`src/rtl/ex_pkg.sv`:
```
// Shared encodings for the EX stage: ALU op classes, R-type funct codes,
// forwarding selects and the iterative-multiply sequencer states.
package ex_pkg;

    localparam logic [1:0] ALU_ADD   = 2'b00;
    localparam logic [1:0] ALU_SUB   = 2'b01;
    localparam logic [1:0] ALU_FUNCT = 2'b10;
    localparam logic [1:0] ALU_MUL   = 2'b11;

    localparam logic [5:0] FN_ADD = 6'h20;
    localparam logic [5:0] FN_SUB = 6'h22;
    localparam logic [5:0] FN_AND = 6'h24;
    localparam logic [5:0] FN_OR  = 6'h25;
    localparam logic [5:0] FN_SLT = 6'h2A;

    localparam logic [1:0] FWD_REG  = 2'b00;
    localparam logic [1:0] FWD_MEM  = 2'b01;
    localparam logic [1:0] FWD_WB   = 2'b10;
    localparam logic [1:0] FWD_REG2 = 2'b11;

    localparam int MUL_ITERS = 32;

    typedef enum logic [1:0] {
        ST_IDLE = 2'd0,
        ST_MUL  = 2'd1,
        ST_DONE = 2'd2
    } mul_state_t;

    function automatic logic [31:0] fwd_mux(input logic [1:0]  sel,
                                            input logic [31:0] rf,
                                            input logic [31:0] mem,
                                            input logic [31:0] wb);
        logic [31:0] r;
        r = rf;
        case (sel)
            FWD_REG:  r = rf;
            FWD_MEM:  r = mem;
            FWD_WB:   r = wb;
            FWD_REG2: r = rf;
            default:  r = rf;
        endcase
        return r;
    endfunction

endpackage

```
`src/rtl/ex_mul_iter.sv`:
```
// Shift-add multiplier datapath, one multiplier bit per cycle; the caller
// owns the iteration count and signals the final step with last.
module ex_mul_iter (
    input  logic        clk,
    input  logic        rst_n,
    input  logic        start,
    input  logic        abort,
    input  logic        last,
    input  logic [31:0] a,
    input  logic [31:0] b,
    output logic        busy,
    output logic        done,
    output logic [31:0] product
);

    logic [31:0] r_a;
    logic [31:0] r_b;
    logic [31:0] r_acc;
    logic        r_busy;
    logic        r_done;

    always_ff @(posedge clk or negedge rst_n) begin
        if (!rst_n) begin
            r_a    <= '0;
            r_b    <= '0;
            r_acc  <= '0;
            r_busy <= 1'b0;
            r_done <= 1'b0;
        end else if (abort) begin
            r_busy <= 1'b0;
            r_done <= 1'b0;
        end else if (start) begin
            r_a    <= a;
            r_b    <= b;
            r_acc  <= '0;
            r_busy <= 1'b1;
            r_done <= 1'b0;
        end else if (r_busy) begin
            // only the low 32 bits are kept, so bits shifted out of r_a are dropped
            if (r_b[0])
                r_acc <= r_acc + r_a;
            r_a <= r_a << 1;
            r_b <= r_b >> 1;
            if (last) begin
                r_busy <= 1'b0;
                r_done <= 1'b1;
            end
        end else begin
            r_done <= 1'b0;
        end
    end

    assign busy    = r_busy;
    assign done    = r_done;
    assign product = r_acc;

endmodule

```
`src/rtl/ex_stage.sv`:
```
// Pipeline EX stage: forwarding muxes, single-cycle ALU, iterative multiply
// sequencer with stall/flush handling, and the EX/MEM pipeline register.
module ex_stage
    import ex_pkg::*;
(
    input  logic        clk,
    input  logic        rst_n,
    input  logic [1:0]  WBReg,
    input  logic [2:0]  MReg,
    input  logic [3:0]  EXReg,
    input  logic [4:0]  RsReg,
    input  logic [4:0]  RtReg,
    input  logic [4:0]  RdReg,
    input  logic [31:0] busAReg,
    input  logic [31:0] busBReg,
    input  logic [31:0] busCReg,
    input  logic [31:0] fwd_mem_data,
    input  logic [31:0] fwd_wb_data,
    input  logic [1:0]  fwd_a_sel,
    input  logic [1:0]  fwd_b_sel,
    input  logic        flush,
    output logic        stall,
    output logic [1:0]  WBOut,
    output logic [2:0]  MOut,
    output logic [31:0] ALUOut,
    output logic [31:0] WriteData,
    output logic [4:0]  DstReg,
    output logic        Zero
);

    logic        w_regdst;
    logic [1:0]  w_op;
    logic        w_alusrc;
    logic [5:0]  w_funct;
    logic [31:0] w_opa;
    logic [31:0] w_fwdb;
    logic [31:0] w_opb;
    logic [31:0] w_alu;
    logic [4:0]  w_dst;
    logic        w_unused;

    mul_state_t  r_state;
    mul_state_t  w_next;
    logic [4:0]  r_cnt;
    logic        w_start;
    logic        w_last;
    logic        w_busy;
    logic        w_done;
    logic [31:0] w_prod;

    logic [1:0]  r_wb_lat;
    logic [2:0]  r_m_lat;
    logic [4:0]  r_dst_lat;
    logic [31:0] r_wd_lat;

    logic [1:0]  r_wb;
    logic [2:0]  r_m;
    logic [31:0] r_alu;
    logic [31:0] r_wd;
    logic [4:0]  r_dst;
    logic        r_zero;

    assign w_regdst = EXReg[3];
    assign w_op     = EXReg[2:1];
    assign w_alusrc = EXReg[0];
    assign w_funct  = busCReg[5:0];
    assign w_unused = ^RsReg;

    assign w_opa = fwd_mux(fwd_a_sel, busAReg, fwd_mem_data, fwd_wb_data);
    assign w_fwdb = fwd_mux(fwd_b_sel, busBReg, fwd_mem_data, fwd_wb_data);
    assign w_opb = w_alusrc ? busCReg : w_fwdb;
    assign w_dst = w_regdst ? RdReg : RtReg;

    always_comb begin
        w_alu = '0;
        case (w_op)
            ALU_ADD: w_alu = w_opa + w_opb;
            ALU_SUB: w_alu = w_opa - w_opb;
            ALU_FUNCT: begin
                case (w_funct)
                    FN_ADD:  w_alu = w_opa + w_opb;
                    FN_SUB:  w_alu = w_opa - w_opb;
                    FN_AND:  w_alu = w_opa & w_opb;
                    FN_OR:   w_alu = w_opa | w_opb;
                    FN_SLT:  w_alu = {31'd0, $signed(w_opa) < $signed(w_opb)};
                    default: w_alu = '0;
                endcase
            end
            default: w_alu = '0;
        endcase
    end

    // Multiply sequencer: IDLE latches operands, MUL runs 32 steps, DONE writes back.
    assign w_start = (r_state == ST_IDLE) && (w_op == ALU_MUL) && !flush;
    assign w_last  = (r_cnt == 5'(MUL_ITERS - 1));

    always_comb begin
        w_next = r_state;
        case (r_state)
            ST_IDLE: if (w_op == ALU_MUL) w_next = ST_MUL;
            ST_MUL:  if (w_last) w_next = ST_DONE;
            ST_DONE: w_next = ST_IDLE;
            default: w_next = ST_IDLE;
        endcase
        if (flush)
            w_next = ST_IDLE;
    end

    always_ff @(posedge clk or negedge rst_n) begin
        if (!rst_n) begin
            r_state <= ST_IDLE;
            r_cnt   <= '0;
        end else begin
            r_state <= w_next;
            if (flush || w_start)
                r_cnt <= '0;
            else if (r_state == ST_MUL)
                r_cnt <= r_cnt + 5'd1;
        end
    end

    ex_mul_iter u_mul (
        .clk     (clk),
        .rst_n   (rst_n),
        .start   (w_start),
        .abort   (flush),
        .last    (w_last),
        .a       (w_opa),
        .b       (w_opb),
        .busy    (w_busy),
        .done    (w_done),
        .product (w_prod)
    );

    // Reset and flush both silence stall so upstream never freezes on a dead op.
    assign stall = rst_n && !flush &&
                   (((r_state == ST_IDLE) && (w_op == ALU_MUL)) ||
                    ((r_state == ST_MUL) && w_busy));

    always_ff @(posedge clk or negedge rst_n) begin
        if (!rst_n) begin
            r_wb_lat  <= '0;
            r_m_lat   <= '0;
            r_dst_lat <= '0;
            r_wd_lat  <= '0;
        end else if (w_start) begin
            r_wb_lat  <= WBReg;
            r_m_lat   <= MReg;
            r_dst_lat <= w_dst;
            r_wd_lat  <= w_fwdb;
        end
    end

    always_ff @(posedge clk or negedge rst_n) begin
        if (!rst_n) begin
            r_wb   <= '0;
            r_m    <= '0;
            r_alu  <= '0;
            r_wd   <= '0;
            r_dst  <= '0;
            r_zero <= 1'b0;
        end else if (flush) begin
            r_wb <= '0;
            r_m  <= '0;
        end else if ((r_state == ST_DONE) && w_done) begin
            r_wb   <= r_wb_lat;
            r_m    <= r_m_lat;
            r_alu  <= w_prod;
            r_wd   <= r_wd_lat;
            r_dst  <= r_dst_lat;
            r_zero <= (w_prod == 32'd0);
        end else if (stall) begin
            r_wb <= '0;
            r_m  <= '0;
        end else begin
            r_wb   <= WBReg;
            r_m    <= MReg;
            r_alu  <= w_alu;
            r_wd   <= w_fwdb;
            r_dst  <= w_dst;
            r_zero <= (w_alu == 32'd0);
        end
    end

    assign WBOut     = r_wb;
    assign MOut      = r_m;
    assign ALUOut    = r_alu;
    assign WriteData = r_wd;
    assign DstReg    = r_dst;
    assign Zero      = r_zero;

endmodule

```
`config.mk`:
```
export PLATFORM = ihp-sg13g2
export DESIGN_NAME = ex_stage
export DESIGN_NICKNAME = d
export VERILOG_FILES = /design/src/rtl/ex_pkg.sv /design/src/rtl/ex_mul_iter.sv /design/src/rtl/ex_stage.sv
export SDC_FILE = /design/constraint.sdc
export NUM_CORES = 1
export LEC_CHECK = 0
export ABC_AREA = 0
export BUFFER_PORTS_ARGS = -buffer_cell sg13g2_buf_2
export CORE_UTILIZATION = 55
export CTS_CLUSTER_DIAMETER = 60
export CTS_CLUSTER_SIZE = 6
export DETAILED_ROUTE_END_ITERATION = 16
export PLACE_DENSITY_LB_ADDON = 0.2
export SYNTH_ARGS = -nofsm -noshare
export SYNTH_HDL_FRONTEND = slang
export SYNTH_HIERARCHICAL = 1
export SYNTH_SLANG_ARGS = --single-unit
```
`constraint.sdc`:
```
create_clock -name clk -period 9.5 [get_ports clk]
set_input_delay 0.95 -clock clk [delete_from_list [all_inputs] [get_ports clk]]
set_output_delay 0.95 -clock clk [all_outputs]
set_load 0.005 [all_outputs]
```
Word level (Yosys, flattened, before mapping)
Cells that the tools add are included.
{"block": "op_classes", "add_sub_neg": 4, "n_mul": 0, "div": 0, "n_lt_le_gt_ge": 1, "n_eq_ne": 21, "n_shift": 0, "muxes": 41, "bitwise_logic": 3, "n_reduce_logical": 24}
{"op": "$mux 32", "count": 12}
{"op": "$pmux 32 s3", "count": 3}
{"op": "$pmux 32 s5", "count": 1}
{"op": "$add 32x32->32", "count": 2}
{"op": "$logic_not 32->1", "count": 2}
{"op": "$and 32x32->32", "count": 1}
{"op": "$lt 32x32->1", "count": 1}
{"op": "$or 32x32->32", "count": 1}
{"op": "$sub 32x32->32", "count": 1}
{"op": "$eq 6x6->1 const B", "count": 5}
{"op": "$mux 5", "count": 5}
{"op": "$eq 2x2->1 const B", "count": 7}
{"op": "$mux 2", "count": 6}
{"op": "$mux 1", "count": 10}
{"op": "$mux 3", "count": 3}
{"op": "$eq 2x1->1 const B", "count": 4}
{"op": "$logic_not 2->1", "count": 4}
{"op": "$logic_and 1x1->1", "count": 6}
{"op": "$ne 3x2->1 const B", "count": 2}
{"op": "$reduce_and 2->1", "count": 3}
{"op": "$reduce_bool 2->1", "count": 3}
{"op": "$add 5x1->5 const B", "count": 1}
{"op": "$eq 5x5->1 const B", "count": 1}
{"op": "$ne 4x3->1 const B", "count": 1}
{"op": "other kinds (7)", "count": 9}
{"block": "totals", "register_bits": 222, "latch_bits": 0, "mem_bits_rw": 0, "mem_bits_ro": 0, "in_bits": 191, "n_memories": 0}

Depth between registers and ports, before layout
Gate-level depths: netlist (run 1).
{"block": "logic_depth", "word_depth": 10, "ltp_mapped": 30, "ltp_nobuf": 21}

By module
The synthesis (run 1) kept the hierarchy.
{"module": "ex_stage", "instances": 1, "cells_per_inst": 1942, "area_per_inst_um2": 25032.4}
{"module": "ex_mul_iter", "instances": 1, "cells_per_inst": 767, "area_per_inst_um2": 11014.7}

Least setup slack after synthesis (run 1)
Ideal clock, no wire load.
{"block": "synth_path", "kind": "input port to flip-flop", "from": "input port fwd_b_sel[0]", "to": "register r_zero (netlist: Zero)", "setup_ns": 0.127, "arrival_time_ns": 3.923, "t_required_ns": 9.373, "slack_ns": 5.450, "path_stages": 27, "n_path_buf": 8, "cell_sequence": "buf_16 > buf_16 > buf_16 > buf_16 > mux2_1 > mux2_2 > o21ai_1 > buf_4 > xnor2_1 > nor2_1 > and4_1 > a22oi_1 > buf_4 > nor3_2 > nor4_2 > a221oi_1 > buf_4 > nor3_2 > nor4_2 > or3_1 > a221oi_1 > buf_4 > o21ai_1 > and4_1 > a22oi_1 > or4_1 > o21ai_1"}
{"block": "synth_via", "elab_chain_cells": 10}
{"element": "start, declared", "line_no": "ex_stage.sv:20", "rtl": "input logic [1:0] fwd_b_sel,"}
{"element": "$eq 2x2->1 or $logic_not 2->1 (tied branches)", "line_no": "ex_pkg.sv:35", "rtl": "case (sel)"}
{"element": "$reduce_or 2->1 (no source line)"}
{"element": "$pmux 32 s3 *", "line_no": "ex_pkg.sv:35"}
{"element": "$mux 32 *", "line_no": "ex_stage.sv:71", "rtl": "assign w_opb = w_alusrc ? busCReg : w_fwdb;"}
{"element": "$sub 32x32->32 (tied with other cells)", "line_no": "ex_stage.sv:78, ex_stage.sv:82"}
{"element": "$pmux 32 s5", "line_no": "ex_stage.sv:80", "rtl": "case (w_funct)"}
{"element": "$pmux 32 s3 *", "line_no": "ex_stage.sv:76", "rtl": "case (w_op)"}
{"element": "$logic_not 32->1 *", "line_no": "ex_stage.sv:181", "rtl": "r_zero <= (w_alu == 32'd0);"}
{"element": "$mux 1 *", "line_no": "ex_stage.sv:172", "rtl": "end else if (stall) begin"}
{"element": "$mux 1 *", "line_no": "ex_stage.sv:165", "rtl": "end else if ((r_state == ST_DONE) && w_done) begin"}
{"element": "end signal, assigned", "line_no": "ex_stage.sv:171", "rtl": "r_zero <= (w_prod == 32'd0);"}
{"element": "end signal, assigned", "line_no": "ex_stage.sv:181"}
{"element": "end, declared", "line_no": "ex_stage.sv:61", "rtl": "logic r_zero;"}
Mark *: on every way between the ends. The rest lies on a longest branch, timed or not. The select of a mux whose other input is x is not followed.
A chain may end at the register's enable or synchronous reset.

Worst setup path in the final report (run 1)
{"block": "layout_path", "from": "input port fwd_a_sel[0]", "to": "register r_zero (netlist: Zero)"}
{"block": "layout_via", "elab_chain_cells": 9}
{"element": "start, declared", "line_no": "ex_stage.sv:19", "rtl": "input logic [1:0] fwd_a_sel,"}
{"element": "$eq 2x2->1 or $logic_not 2->1 (tied branches)", "line_no": "ex_pkg.sv:35"}
{"element": "$reduce_or 2->1 (no source line)"}
{"element": "$pmux 32 s3 *", "line_no": "ex_pkg.sv:35"}
{"element": "$sub 32x32->32 (tied with other cells)", "line_no": "ex_stage.sv:78, ex_stage.sv:82"}
{"element": "$pmux 32 s5", "line_no": "ex_stage.sv:80"}
{"element": "$pmux 32 s3 *", "line_no": "ex_stage.sv:76"}
{"element": "$logic_not 32->1 *", "line_no": "ex_stage.sv:181"}
{"element": "$mux 1 *", "line_no": "ex_stage.sv:172"}
{"element": "$mux 1 *", "line_no": "ex_stage.sv:165"}
Marks and branches as above.

==> reports/summary.md, run 1 <==
### Outcome
• **status** finished, final reports clean

### Route
• **DR pass1 iterations** 5
• **WL Metal3** 41,250 µm
• **final WL** 91,890 µm
• **number of DRC violations after detailed-routing iteration 0** 1,516
• **total routed wire length on the Metal2 layer** 44,840 µm
• **DR DRC count** 0
• **detailed-routed wire length on Metal4** 5674 µm
• **antenna violation net count after detailed routing** 0
• **via density per instance** 6.876
• **drt wl/cell** 30.74 µm
• **routed via count** 20,550

### Floorplan
• **Die Area** 0.08469 mm²
• **total core area** 0.06467 mm²
• **top-level port count** 267
• **floorplan die height** 291.0 µm
• **number of placement rows** 67
• **initial core utilization** 0.5574
• **die width** 291.0 µm
• **well tap count** 0

### Placed design
• **estimated wirelength of the detail-placed design** 75,360 µm
• **I/O Buffers** 261
• **placement-stage cell area** 0.03715 mm²
• **placer's final routability congestion estimate** 0.5822

### Setup path
• **Max FO, Critical Path** 8
• **worst path arrival time** 5.58 ns
• **Worst Setup End Kind** flop
• **Critical Path Source Type** input port
• **Setup Crit Path Kind** input port to flop
• **required time at the worst-slack endpoint** 9.69 ns

### Timing
• **post-layout minimum cycle time** 5.383 ns
• **endpoints failing hold** 0
• **final clock period utilization by the worst path** 0.5667
• **clock skew after layout** 0.01032 ns
• **Least-Margin Pin Slew** 0.5449 ns
• **Max Clk Rate** 185.8 MHz
• **total count of max-transition violations in the final report** 0
• **total negative setup slack** 0 ns
• **final setup violation count** 0
• **worst slew margin relative to its limit** 0.7827
• **max-fanout violation count** 0
• **setup repair after global routing missed its margin** false

### Clock tree
• **Num Clock Sinks** 222
• **clock network latency to the later pin of the worst-skew pair** 0.33 ns
• **CTS tree** done
• **H-tree depth** 3
• **clock tree buffer depth** 3
• **Num CTS Buffers** 51
• **clock slew at the register clock pins of the worst setup and hold paths** 0.03 ns
• **clock root buffer** buf_8
• **post-CTS setup buffer count** 0
• **post-cts resize count** 0
• **CTS Hold Bufs** 0

### Layout
• **design area** 0.03966 mm²
• **share of post-route cells with drive strength above 1** 0.1241
• **number of antenna diodes** 0
• **Synth-to-Final Area Change** 10.02%
• **final-stage net count** 3,162

### Global routing
• **first-pass GRT wire length** 138,400 µm
• **number of antenna violations at the first check in global routing** 0
• **aggregate global-route resource usage** 0.1380
• **via count of the first global-routing pass** 19,490
• **largest net degree at the start of global routing** 9
• **GR Overflow Total** 0

### Synthesis
• **Mapped Nets** 2,900
• **FF+latch count, synth** 222
• **library cell occupying the most area in the post-synthesis netlist** dfrbpq_1
• **Synth top area share** 0.3017
• **most frequent cell after synthesis** o21ai_1
• **commonest cells in the netlist** o21ai_1, nand2_1, a21oi_1
• **Unique masters post-synth** 43
• **sequential cell area fraction in the yosys report** 0.3017
• **Synth Warn #** 4
• **Post-synth top flop** dfrbpq_1
• **Avg Synthesized Cell Area** 13.31 µm²
• **top cells by area in the synthesized netlist** dfrbpq_1, mux2_1, o21ai_1
• **Mapped Area** 0.03605 mm²
• **cell count after synthesis** 2,709

### Flow run
• **MaxCap Viol Count** 0

### Power and ir drop
• **sequential group share of total power** 0.445
• **peak ir drop on the vdd network** 1.239 mV
• **Clock power frac** 0.315
• **sw power** 1.002 mW
• **switching part of the total power** 0.2683
• **pwr/cell area** 94.18 mW/mm²
• **Leakage Power** 1802 nW
• **part of the power in combinational logic** 0.240
• **internal power** 2.731 mW

### Hold path
• **worst hold-check path type** flop to flop

## flip-flops by register name, indices dropped and copies added, names as in the netlist, 3 cells and up
register	count
r_dst_lat	5
r_wd_lat	32
u_mul/r_a	32
u_mul/product	32
WriteData	32
r_m_lat	3
MOut	3
r_cnt	5
u_mul/r_b	32
ALUOut	32
DstReg	5
## power groups by stage
stage               registers [mW]  logic [mW]  clock network, mW
global placement              1.66       0.853                  0
finish                        1.66       0.898               1.18
detailed placement            1.67       0.879                  0
CTS                           1.66       0.886               1.17
global route                  1.68       0.988               1.21
floorplan                     1.61       0.692                  0
## critical path, stage by stage
cell	delay, ns
buf_2	0.08
buf_1	0.23
buf_1	0.23
buf_1	0.19
buf_1	0.21
buf_1	0.24
mux2_1	0.18
buf_1	0.19
o21ai_1	0.13
a221oi_1	0.24
and2_1	0.16
and4_1	0.17
a22oi_1	0.18
nor3_2	0.22
a221oi_1	0.12
a221oi_1	0.27
xnor2_1	0.12
a22oi_1	0.10
o21ai_1	0.17
nor4_1	0.34
nand4_1	0.31
nor4_2	0.15
nand4_1	0.15
or4_1	0.19
o21ai_1	0.07
## per-layer routing
metal | up-vias | global-route usage | part of all wire
Metal5 | - | 0.0001624 | 0.0012
Metal1 | 10030 | - | -
Metal3 | 855 | 0.2210 | 0.45
Metal2 | 9651 | 0.3356 | 0.49
Metal4 | 17 | 0.006770 | 0.062
## kinds of logic (layout without fill, tap and decap cells)
| group | count (synthesis) | count (layout) | share of synthesized area |
|---|---|---|---|
| compound gates | 756 | 756 | 0.2053 |
| xor+xnor | 74 | 74 | 0.02980 |
| buf+inv | 384 | 664 | 0.09745 |
| flops | 222 | 222 | 0.3017 |
| mux | 216 | 216 | 0.1089 |
| simple gates | 1057 | 1057 | 0.2568 |
## cell usage in the layout, fill, tap and decap left out, drive strengths merged, types with 36 or more instances in the layout
| master | count |
|---|---|
| nand3 | 69 |
| mux2 | 216 |
| and2 | 84 |
| inv | 115 |
| nor4 | 41 |
| xnor2 | 46 |
| nor2 | 224 |
| nor3 | 46 |
| buf | 549 |
| a221oi | 48 |
| or2 | 36 |
| a21oi | 281 |
| a21o | 50 |
| nand2 | 298 |
| nand2b | 85 |
| o21ai | 342 |
| nor2b | 76 |
| dfrbpq | 222 |
## final timing paths
kind | from | endpoint | slack [ns] | cells past startpoint
max | fwd_a_sel[0] | Zero | 4.12 | 25
min | ALUOut[5] | ALUOut[5] | 0.28 | 2
max reg2reg | r_state[0] | Zero | 6.56 | 16
min reg2reg | ALUOut[5] | ALUOut[5] | 0.28 | 2
max in group asynchronous | rst_n | r_wd_lat[27] | 7.24 | 6
min in group asynchronous | rst_n | u_mul/r_a[23] | 0.95 | 1
## per-stage QoR
step	cells	total power, mW	setup slack [ns]	utilization	hold slack, ns
floorplan	2709	2.304	5.450	-	0.2605
global placement	2918	2.512	3.965	0.5744	0.2691
detailed placement	2918	2.545	3.929	0.5744	0.2744
CTS	2989	3.717	4.272	0.6132	0.2813
global route	2989	3.881	3.874	0.6132	0.2874
finish	2989	3.735	4.117	0.6132	0.2805
## area by class of cell
cell class / instances / area, µm²
clock buffer: 58 / 2413
clock inverter: 13 / 96.16
fill: 3489 / 25010
inverter: 102 / 577.0
multi-input combinational: 2103 / 21660
sequential: 222 / 10880
timing repair buffer: 491 / 4037
No activity file was read; power rests on OpenSTA's default activity.
==> run 2: changes to the inputs <==
--- a/config.mk
+++ b/config.mk
@@ -5,7 +5,7 @@
 export SDC_FILE = /design/constraint.sdc
 export NUM_CORES = 1
 export LEC_CHECK = 0
-export ABC_AREA = 0
+export ABC_AREA = 1
 export BUFFER_PORTS_ARGS = -buffer_cell sg13g2_buf_2
 export CORE_UTILIZATION = 55
 export CTS_CLUSTER_DIAMETER = 60
==> constraint.sdc (replaced) <==
create_clock -name clk -period 5.25 [get_ports clk]
set_input_delay 0.525 -clock clk [delete_from_list [all_inputs] [get_ports clk]]
set_output_delay 0.525 -clock clk [all_outputs]
set_load 0.005 [all_outputs]
==> reports/summary.md, run 2 <==
### Floorplan
• **floorplan die height** 264.9 µm, -9.0%
• **top-level port count** 267, unchanged
• **well tap count** 0, unchanged
• **number of placement rows** 60, -10%
• **die width** 264.9 µm, -9.0%
• **Die Area** 0.07019 mm², -17%
• **total core area** 0.05204 mm², -20%
• **initial core utilization** 0.5588, +0.001421

### Setup path
• **worst path arrival time** 4.96 ns, -0.62 ns
• **required time at the worst-slack endpoint** 5.43 ns, -4.26 ns
• **Worst Setup End Kind** flop
• **cell with the largest stage delay on the worst path** xnor2_1
• **Setup Crit Path Kind** input port to flop
• **startpoint of the worst-slack reg-to-reg timing path** r_state[0]
• **largest incremental delay on the critical path** 0.22 ns, -0.12 ns
• **cell repeated most along the worst path** nand3_1
• **Worst Reg2Reg Path Length in Cells** 26, +10
• **Critical Path Source Type** input port
• **capturing point of the worst reg2reg path** Zero
• **Max FO, Critical Path** 5, -3
• **reg-to-reg slack, setup** 1.73 ns, -4.83 ns

### Synthesis
• **top cells by area in the synthesized netlist** dfrbpq_1, nand2_1, nor2_1
• **Synth top area share** 0.3740, +0.07232
• **Avg Synthesized Cell Area** 12.27 µm², -7.8%
• **commonest cells in the netlist** nand2_1, nor2_1, inv_1
• **Post-synth top flop** dfrbpq_1
• **library cell occupying the most area in the post-synthesis netlist** dfrbpq_1
• **most frequent cell after synthesis** nand2_1
• **sequential cell area fraction in the yosys report** 0.3740, +0.07232
• **Unique masters post-synth** 29, -33%
• **Mapped Area** 0.02908 mm², -19%
• **cell count after synthesis** 2,369, -13%
• **Synth Warn #** 4, unchanged
• **FF+latch count, synth** 222, unchanged
• **Mapped Nets** 2,560, -12%

### Clock tree
• **Num CTS Buffers** 49, -3.9%
• **clock tree buffer depth** 3, unchanged
• **clock network latency to the later pin of the worst-skew pair** 0.30 ns, -0.03 ns
• **Num Clock Sinks** 222, unchanged
• **CTS tree** done
• **clock slew at the register clock pins of the worst setup and hold paths** 0.02 ns, about the same
• **clock root buffer** buf_8
• **H-tree depth** 3, unchanged

### Power and ir drop
• **Clock power frac** 0.269, -0.046
• **sw power** 1.970 mW, +97%
• **part of the power in combinational logic** 0.279, +0.039
• **sequential group share of total power** 0.452, +0.007
• **Leakage Power** 1314 nW, -27%
• **switching part of the total power** 0.2877, +0.01937
• **peak ir drop on the vdd network** 10.19 mV, +720%
• **pwr/cell area** 200.7 mW/mm², +110%
• **internal power** 4.875 mW, +79%

### Layout
• **design area** 0.03412 mm², -14%
• **final-stage net count** 2,951, -6.7%
• **Synth-to-Final Area Change** 17.32%
• **share of post-route cells with drive strength above 1** 0.1662, +0.04206
• **number of antenna diodes** 0, unchanged
• **commonest non-fill, non-tap cell in the layout** nand2_1
• **leading cell types in the layout, fill and taps excluded** nand2_1, nor2_1, inv_1
• **final core utilization** 0.6556, +0.04238

### Placed design
• **estimated wirelength of the detail-placed design** 60,530 µm, -20%
• **placement-stage cell area** 0.03194 mm², -14%
• **I/O Buffers** 261, unchanged
• **setup slack at placement** 0.2050 ns, -3.724 ns
• **placer's final routability congestion estimate** 0.5621, -3.5%

### Route
• **DR DRC count** 0, unchanged
• **final WL** 73,670 µm, -20%
• **DR pass1 iterations** 5, unchanged
• **drt wl/cell** 26.61 µm, -13%
• **via density per instance** 6.305, -8.3%
• **number of DRC violations after detailed-routing iteration 0** 1,295, -15%
• **routed via count** 17,450, -15%
• **antenna violation net count after detailed routing** 0, unchanged

### Global routing
• **number of antenna violations at the first check in global routing** 0, unchanged
• **GR Overflow Total** 0, unchanged
• **largest net degree at the start of global routing** 9, unchanged
• **via count of the first global-routing pass** 16,760, -14%
• **first-pass GRT wire length** 112,900 µm, -18%
• **aggregate global-route resource usage** 0.1352, -0.002811

### Timing
• **post-layout minimum cycle time** 4.780 ns
• **total count of max-transition violations in the final report** 0, unchanged
• **final setup violation count** 0, unchanged
• **endpoints failing hold** 0, unchanged
• **max-fanout violation count** 0, unchanged
• **Least-Margin Pin Slew** 0.6162 ns, +0.07128 ns
• **final clock period utilization by the worst path** 0.9104
• **Max Clk Rate** 209.2 MHz
• **clock skew after layout** 0.008516 ns, -0.001804 ns
• **setup ws final** 0.4703 ns, -3.646 ns
• **worst slew margin relative to its limit** 0.7543, -0.02843
• **total negative setup slack** 0 ns, unchanged
• **final hold slack** 0.2839 ns, +0.003316 ns

### Outcome
• **status** finished, final reports clean

### Flow run
• **MaxCap Viol Count** 0, unchanged

### Hold path
• **worst hold-check path type** flop to flop
• **WHS Path Cells** 2, unchanged
• **end point of the worst hold path** DstReg[0]
• **hold path startpoint** DstReg[0]

[run 2: cell types whose count changed after synthesis, sizes merged, moves of 33 or more]
| cell | previous run | this run |
|---|---|---|
| inv | 102 | 325 |
| a21oi | 281 | 216 |
| and2 | 84 | 1 |
| nand2b | 85 | 20 |
| nor3 | 46 | 13 |
| nand2 | 298 | 463 |
| or2 | 36 | 0 |
| a221oi | 48 | 89 |
| buf | 282 | 120 |
| nand3 | 69 | 125 |
| mux2 | 216 | 16 |
| o21ai | 342 | 175 |
| nor2 | 224 | 349 |
[run 2: cells by family (layout without fill, tap and decap cells)]
family | after synthesis | in the layout | synth area share
mux | 16 | 16 | 0.009984
compound gates | 565 | 565 | 0.2014
flops | 222 | 222 | 0.3740
buf+inv | 445 | 844 | 0.09285
simple gates | 1096 | 1096 | 0.3092
xor+xnor | 25 | 25 | 0.01248
[run 2: repair_timing]
item,in CTS,in global routing
hold endpoints to repair,0,0
hold buffers,0,0
setup endpoints to repair,0,1
gates resized for setup,0,2
setup buffers,0,6
[run 2: through the flow]
stage,instances,power [mW]
after floorplan,2369,4.429
after global placement,2703,4.914
after detailed placement,2703,4.983
after CTS,2762,6.828
after global routing,2768,7.183
final,2768,6.846
[run 2: routing by layer]
layer | global-route usage | vias up | wire length [µm]
Metal1 | - | 8743 | -
Metal2 | 0.3421 | 8018 | 37260
Metal3 | 0.2071 | 690 | 31820
Metal4 | 0.004915 | 2 | 4569
Metal5 | 0 | - | 20
[run 2: cell type report]
class,instances,area (µm²)
Clock inverter,8,50.80
Timing Repair Buffer,460,3812
Clock buffer,51,2074
Sequential cell,222,10880
Inverter,325,1793
Multi-Input combinational cell,1702,15510
Fill cell,2775,17920
[run 2: worst max path at each step]
| stage | from | end | slack (ns) | cells after the start |
|---|---|---|---|---|
| after detailed placement | fwd_b_sel[1] | Zero | 0.20 | 46 |
| after floorplan | fwd_b_sel[1] | Zero | 1.11 | 64 |
| final | fwd_b_sel[1] | Zero | 0.47 | 46 |
| after global routing | fwd_a_sel[1] | Zero | -0.02 | 40 |
| after CTS | fwd_b_sel[1] | Zero | 0.52 | 46 |
| after global placement | fwd_a_sel[1] | Zero | 0.34 | 46 |
[run 2: worst max-delay path, delay by kind of cell]
family	cells	cell delay [ns]
compound gates	11	1.26
buf+inv	3	0.20
xor+xnor	2	0.30
simple gates	30	2.71
[run 2: power groups by stage]
stage	Combinational (mW)	Sequential, mW	Clock [mW]
after global routing	2.14	3.13	1.91
after floorplan	1.39	3.04	0
after detailed placement	1.87	3.11	0
after global placement	1.81	3.10	0
after CTS	1.89	3.10	1.85
final	1.91	3.10	1.84
==> run 3: changes to the inputs <==
--- a/config.mk
+++ b/config.mk
@@ -11,6 +11,7 @@
 export CTS_CLUSTER_DIAMETER = 60
 export CTS_CLUSTER_SIZE = 6
 export DETAILED_ROUTE_END_ITERATION = 16
+export GPL_TIMING_DRIVEN = 0
 export PLACE_DENSITY_LB_ADDON = 0.2
 export SYNTH_ARGS = -nofsm -noshare
 export SYNTH_HDL_FRONTEND = slang
==> reports/summary.md, run 3 (synthesized netlist as in run 2, its figures left out) <==
### Setup path
• **Critical Path Source Type** input port
• **Max FO, Critical Path** 5, unchanged
• **Setup Crit Path Kind** input port to flop
• **required time at the worst-slack endpoint** 5.44 ns, about the same
• **crit-path leading delay family** simple AND/OR/NAND/NOR gates
• **largest incremental delay on the critical path** 0.18 ns, -0.04 ns
• **Worst Setup End Kind** flop
• **cell repeated most along the worst path** nand3_1
• **reg-to-reg slack, setup** 1.39 ns, -0.34 ns
• **Buf/Inv on CP** 5, +2
• **capturing point of the worst reg2reg path** Zero
• **startpoint of the worst-slack reg-to-reg timing path** r_state[0]
• **cell with the largest stage delay on the worst path** nand3_1
• **Worst Reg2Reg Path Length in Cells** 27, +3.8%
• **worst path arrival time** 5.04 ns, +0.08 ns

### Timing
• **post-layout minimum cycle time** 4.858 ns, +0.07799 ns
• **Least-Margin Pin Slew** 0.5133 ns, -0.1029 ns
• **max-fanout violation count** 0, unchanged
• **final hold slack** 0.2839 ns, +0.00002500 ns
• **worst slew margin relative to its limit** 0.7953, +0.04105
• **final setup violation count** 0, unchanged
• **Max Clk Rate** 205.9 MHz, -1.6%
• **endpoints failing hold** 0, unchanged
• **setup ws final** 0.3923 ns, -0.07799 ns
• **final clock period utilization by the worst path** 0.9253, +0.01485
• **total negative setup slack** 0 ns, unchanged
• **total count of max-transition violations in the final report** 0, unchanged
• **setup repair after global routing missed its margin** true
• **clock skew after layout** 0.01418 ns, +0.005667 ns

### Placed design
• **placer's final routability congestion estimate** 0.5757, +2.4%
• **placed cells** 2,778, +2.8%
• **placement-stage cell area** 0.03252 mm², +1.8%
• **estimated wirelength of the detail-placed design** 71,120 µm, +17%
• **setup slack at placement** 0.09583 ns, -0.1091 ns
• **I/O Buffers** 259, -0.77%

### Route
• **number of DRC violations after detailed-routing iteration 0** 1,488, +15%
• **DR DRC count** 0, unchanged
• **DR pass1 iterations** 4, -1
• **via density per instance** 6.537, +3.7%
• **drt wl/cell** 30.33 µm, +14%
• **antenna violation net count after detailed routing** 0, unchanged
• **routed via count** 18,570, +6.4%
• **final WL** 86,160 µm, +17%

### Floorplan
• **total core area** 0.05204 mm², unchanged
• **top-level port count** 267, unchanged
• **number of placement rows** 60, unchanged
• **die width** 264.9 µm, unchanged
• **initial core utilization** 0.5588, unchanged
• **Die Area** 0.07019 mm², unchanged
• **floorplan die height** 264.9 µm, unchanged
• **well tap count** 0, unchanged

### Hold path
• **WHS Path Cells** 2, unchanged
• **hold path startpoint** DstReg[2]
• **end point of the worst hold path** DstReg[2]
• **worst hold-check path type** flop to flop

### Power and ir drop
• **Tot Pwr** 6.919 mW, +1.1%
• **Leakage Power** 1278 nW, -2.7%
• **peak ir drop on the vdd network** 5.780 mV, -43%
• **pwr/cell area** 199.5 mW/mm², -0.57%

### Clock tree
• **CTS tree** done
• **clock root buffer** buf_8
• **clock slew at the register clock pins of the worst setup and hold paths** 0.02 ns, about the same
• **clock tree buffer depth** 3, unchanged
• **H-tree depth** 3, unchanged
• **clock network latency to the later pin of the worst-skew pair** 0.31 ns, about the same
• **Num CTS Buffers** 49, unchanged
• **Num Clock Sinks** 222, unchanged

### Global routing
• **largest net degree at the start of global routing** 9, unchanged
• **aggregate global-route resource usage** 0.1577, +0.02256
• **GR Overflow Total** 0, unchanged
• **first-pass GRT wire length** 127,500 µm, +13%
• **number of antenna violations at the first check in global routing** 0, unchanged
• **via count of the first global-routing pass** 17,720, +5.7%

### Layout
• **commonest non-fill, non-tap cell in the layout** nand2_1
• **share of post-route cells with drive strength above 1** 0.1661, about the same
• **final core utilization** 0.6665, +0.01088
• **design area** 0.03468 mm², +1.7%
• **final-stage net count** 3,025, +2.5%
• **Fillers** 2,787, +0.43%
• **number of antenna diodes** 0, unchanged
• **post-layout instance count excluding filler cells** 2,841, +2.6%
• **Synth-to-Final Area Change** 19.27%
• **leading cell types in the layout, fill and taps excluded** nand2_1, nor2_1, inv_1

### Flow run
• **MaxCap Viol Count** 0, unchanged

### Outcome
• **status** finished, final reports clean

run 3: cell types whose count changed in the layout (fill, tap and decap cells not counted), sizes merged:
cell	delta
buf	+74
inv	-1
run 3: per-layer routing:
| layer | share of wire | GRT usage | routed length, µm | up-vias |
|---|---|---|---|---|
| Metal1 | - | - | - | 8902 |
| Metal2 | 0.46 | 0.3687 | 39280 | 8712 |
| Metal3 | 0.46 | 0.2571 | 39440 | 927 |
| Metal4 | 0.081 | 0.01493 | 7020 | 30 |
| Metal5 | 0.0049 | 0.001540 | 426 | - |
run 3: cell type report:
| cell class | instances | area [µm²] | area share |
|---|---|---|---|
| Buffer | 120 | 907.2 | 0.02616 |
| Inverter | 325 | 1793 | 0.05169 |
| Multi-Input combinational cell | 1702 | 15510 | 0.4472 |
| Clock buffer | 51 | 2074 | 0.05980 |
| Clock inverter | 7 | 47.17 | 0.001360 |
| Timing Repair Buffer | 414 | 3475 | 0.1002 |
| Sequential cell | 222 | 10880 | 0.3136 |
run 3: where the power goes:
part / switching, mW / internal (mW)
Clock: 0.599 / 1.26
Combinational: 1.24 / 0.729
Sequential: 0.192 / 2.89
Total: 2.04 / 4.88
run 3: how the worst max path moves through the flow:
stage | endpoint | cells after the start | start
after floorplan | Zero | 64 | fwd_b_sel[1]
after global placement | ALUOut[14] | 6 | rst_n
after detailed placement | Zero | 46 | fwd_b_sel[1]
after CTS | Zero | 46 | fwd_b_sel[1]
after global routing | Zero | 48 | fwd_b_sel[1]
final | Zero | 48 | fwd_b_sel[0]
run 3: worst register-to-register path, stage delays in order, from the launching register on:
cell and delay (ns):
dfrbpq_1 0.18, inv_1 0.06, nand3_1 0.04, buf_1 0.27
inv_1 0.26, a21oi_1 0.11, nand3_1 0.21, nor4_1 0.27
nor2b_1 0.16, nand3_1 0.10, nor4_1 0.16, nand3_1 0.11
nor4_1 0.21, nand3_1 0.14, nor4_1 0.20, nand2b_1 0.11
nor4_1 0.20, nand3_1 0.14, nor3_1 0.14, nor2b_1 0.13
nand2b_1 0.07, nor2_1 0.08, nand2_2 0.06, nor2_2 0.07
nand2_2 0.06, nor2_2 0.07, nand2_2 0.07, a21oi_2 0.06
run 3: what timing repair did:
action	4_1_cts	5_1_grt
setup endpoints to repair	0	4
hold endpoints to repair	0	0
hold buffers	0	0
setup buffers	0	5
resized for setup	0	2
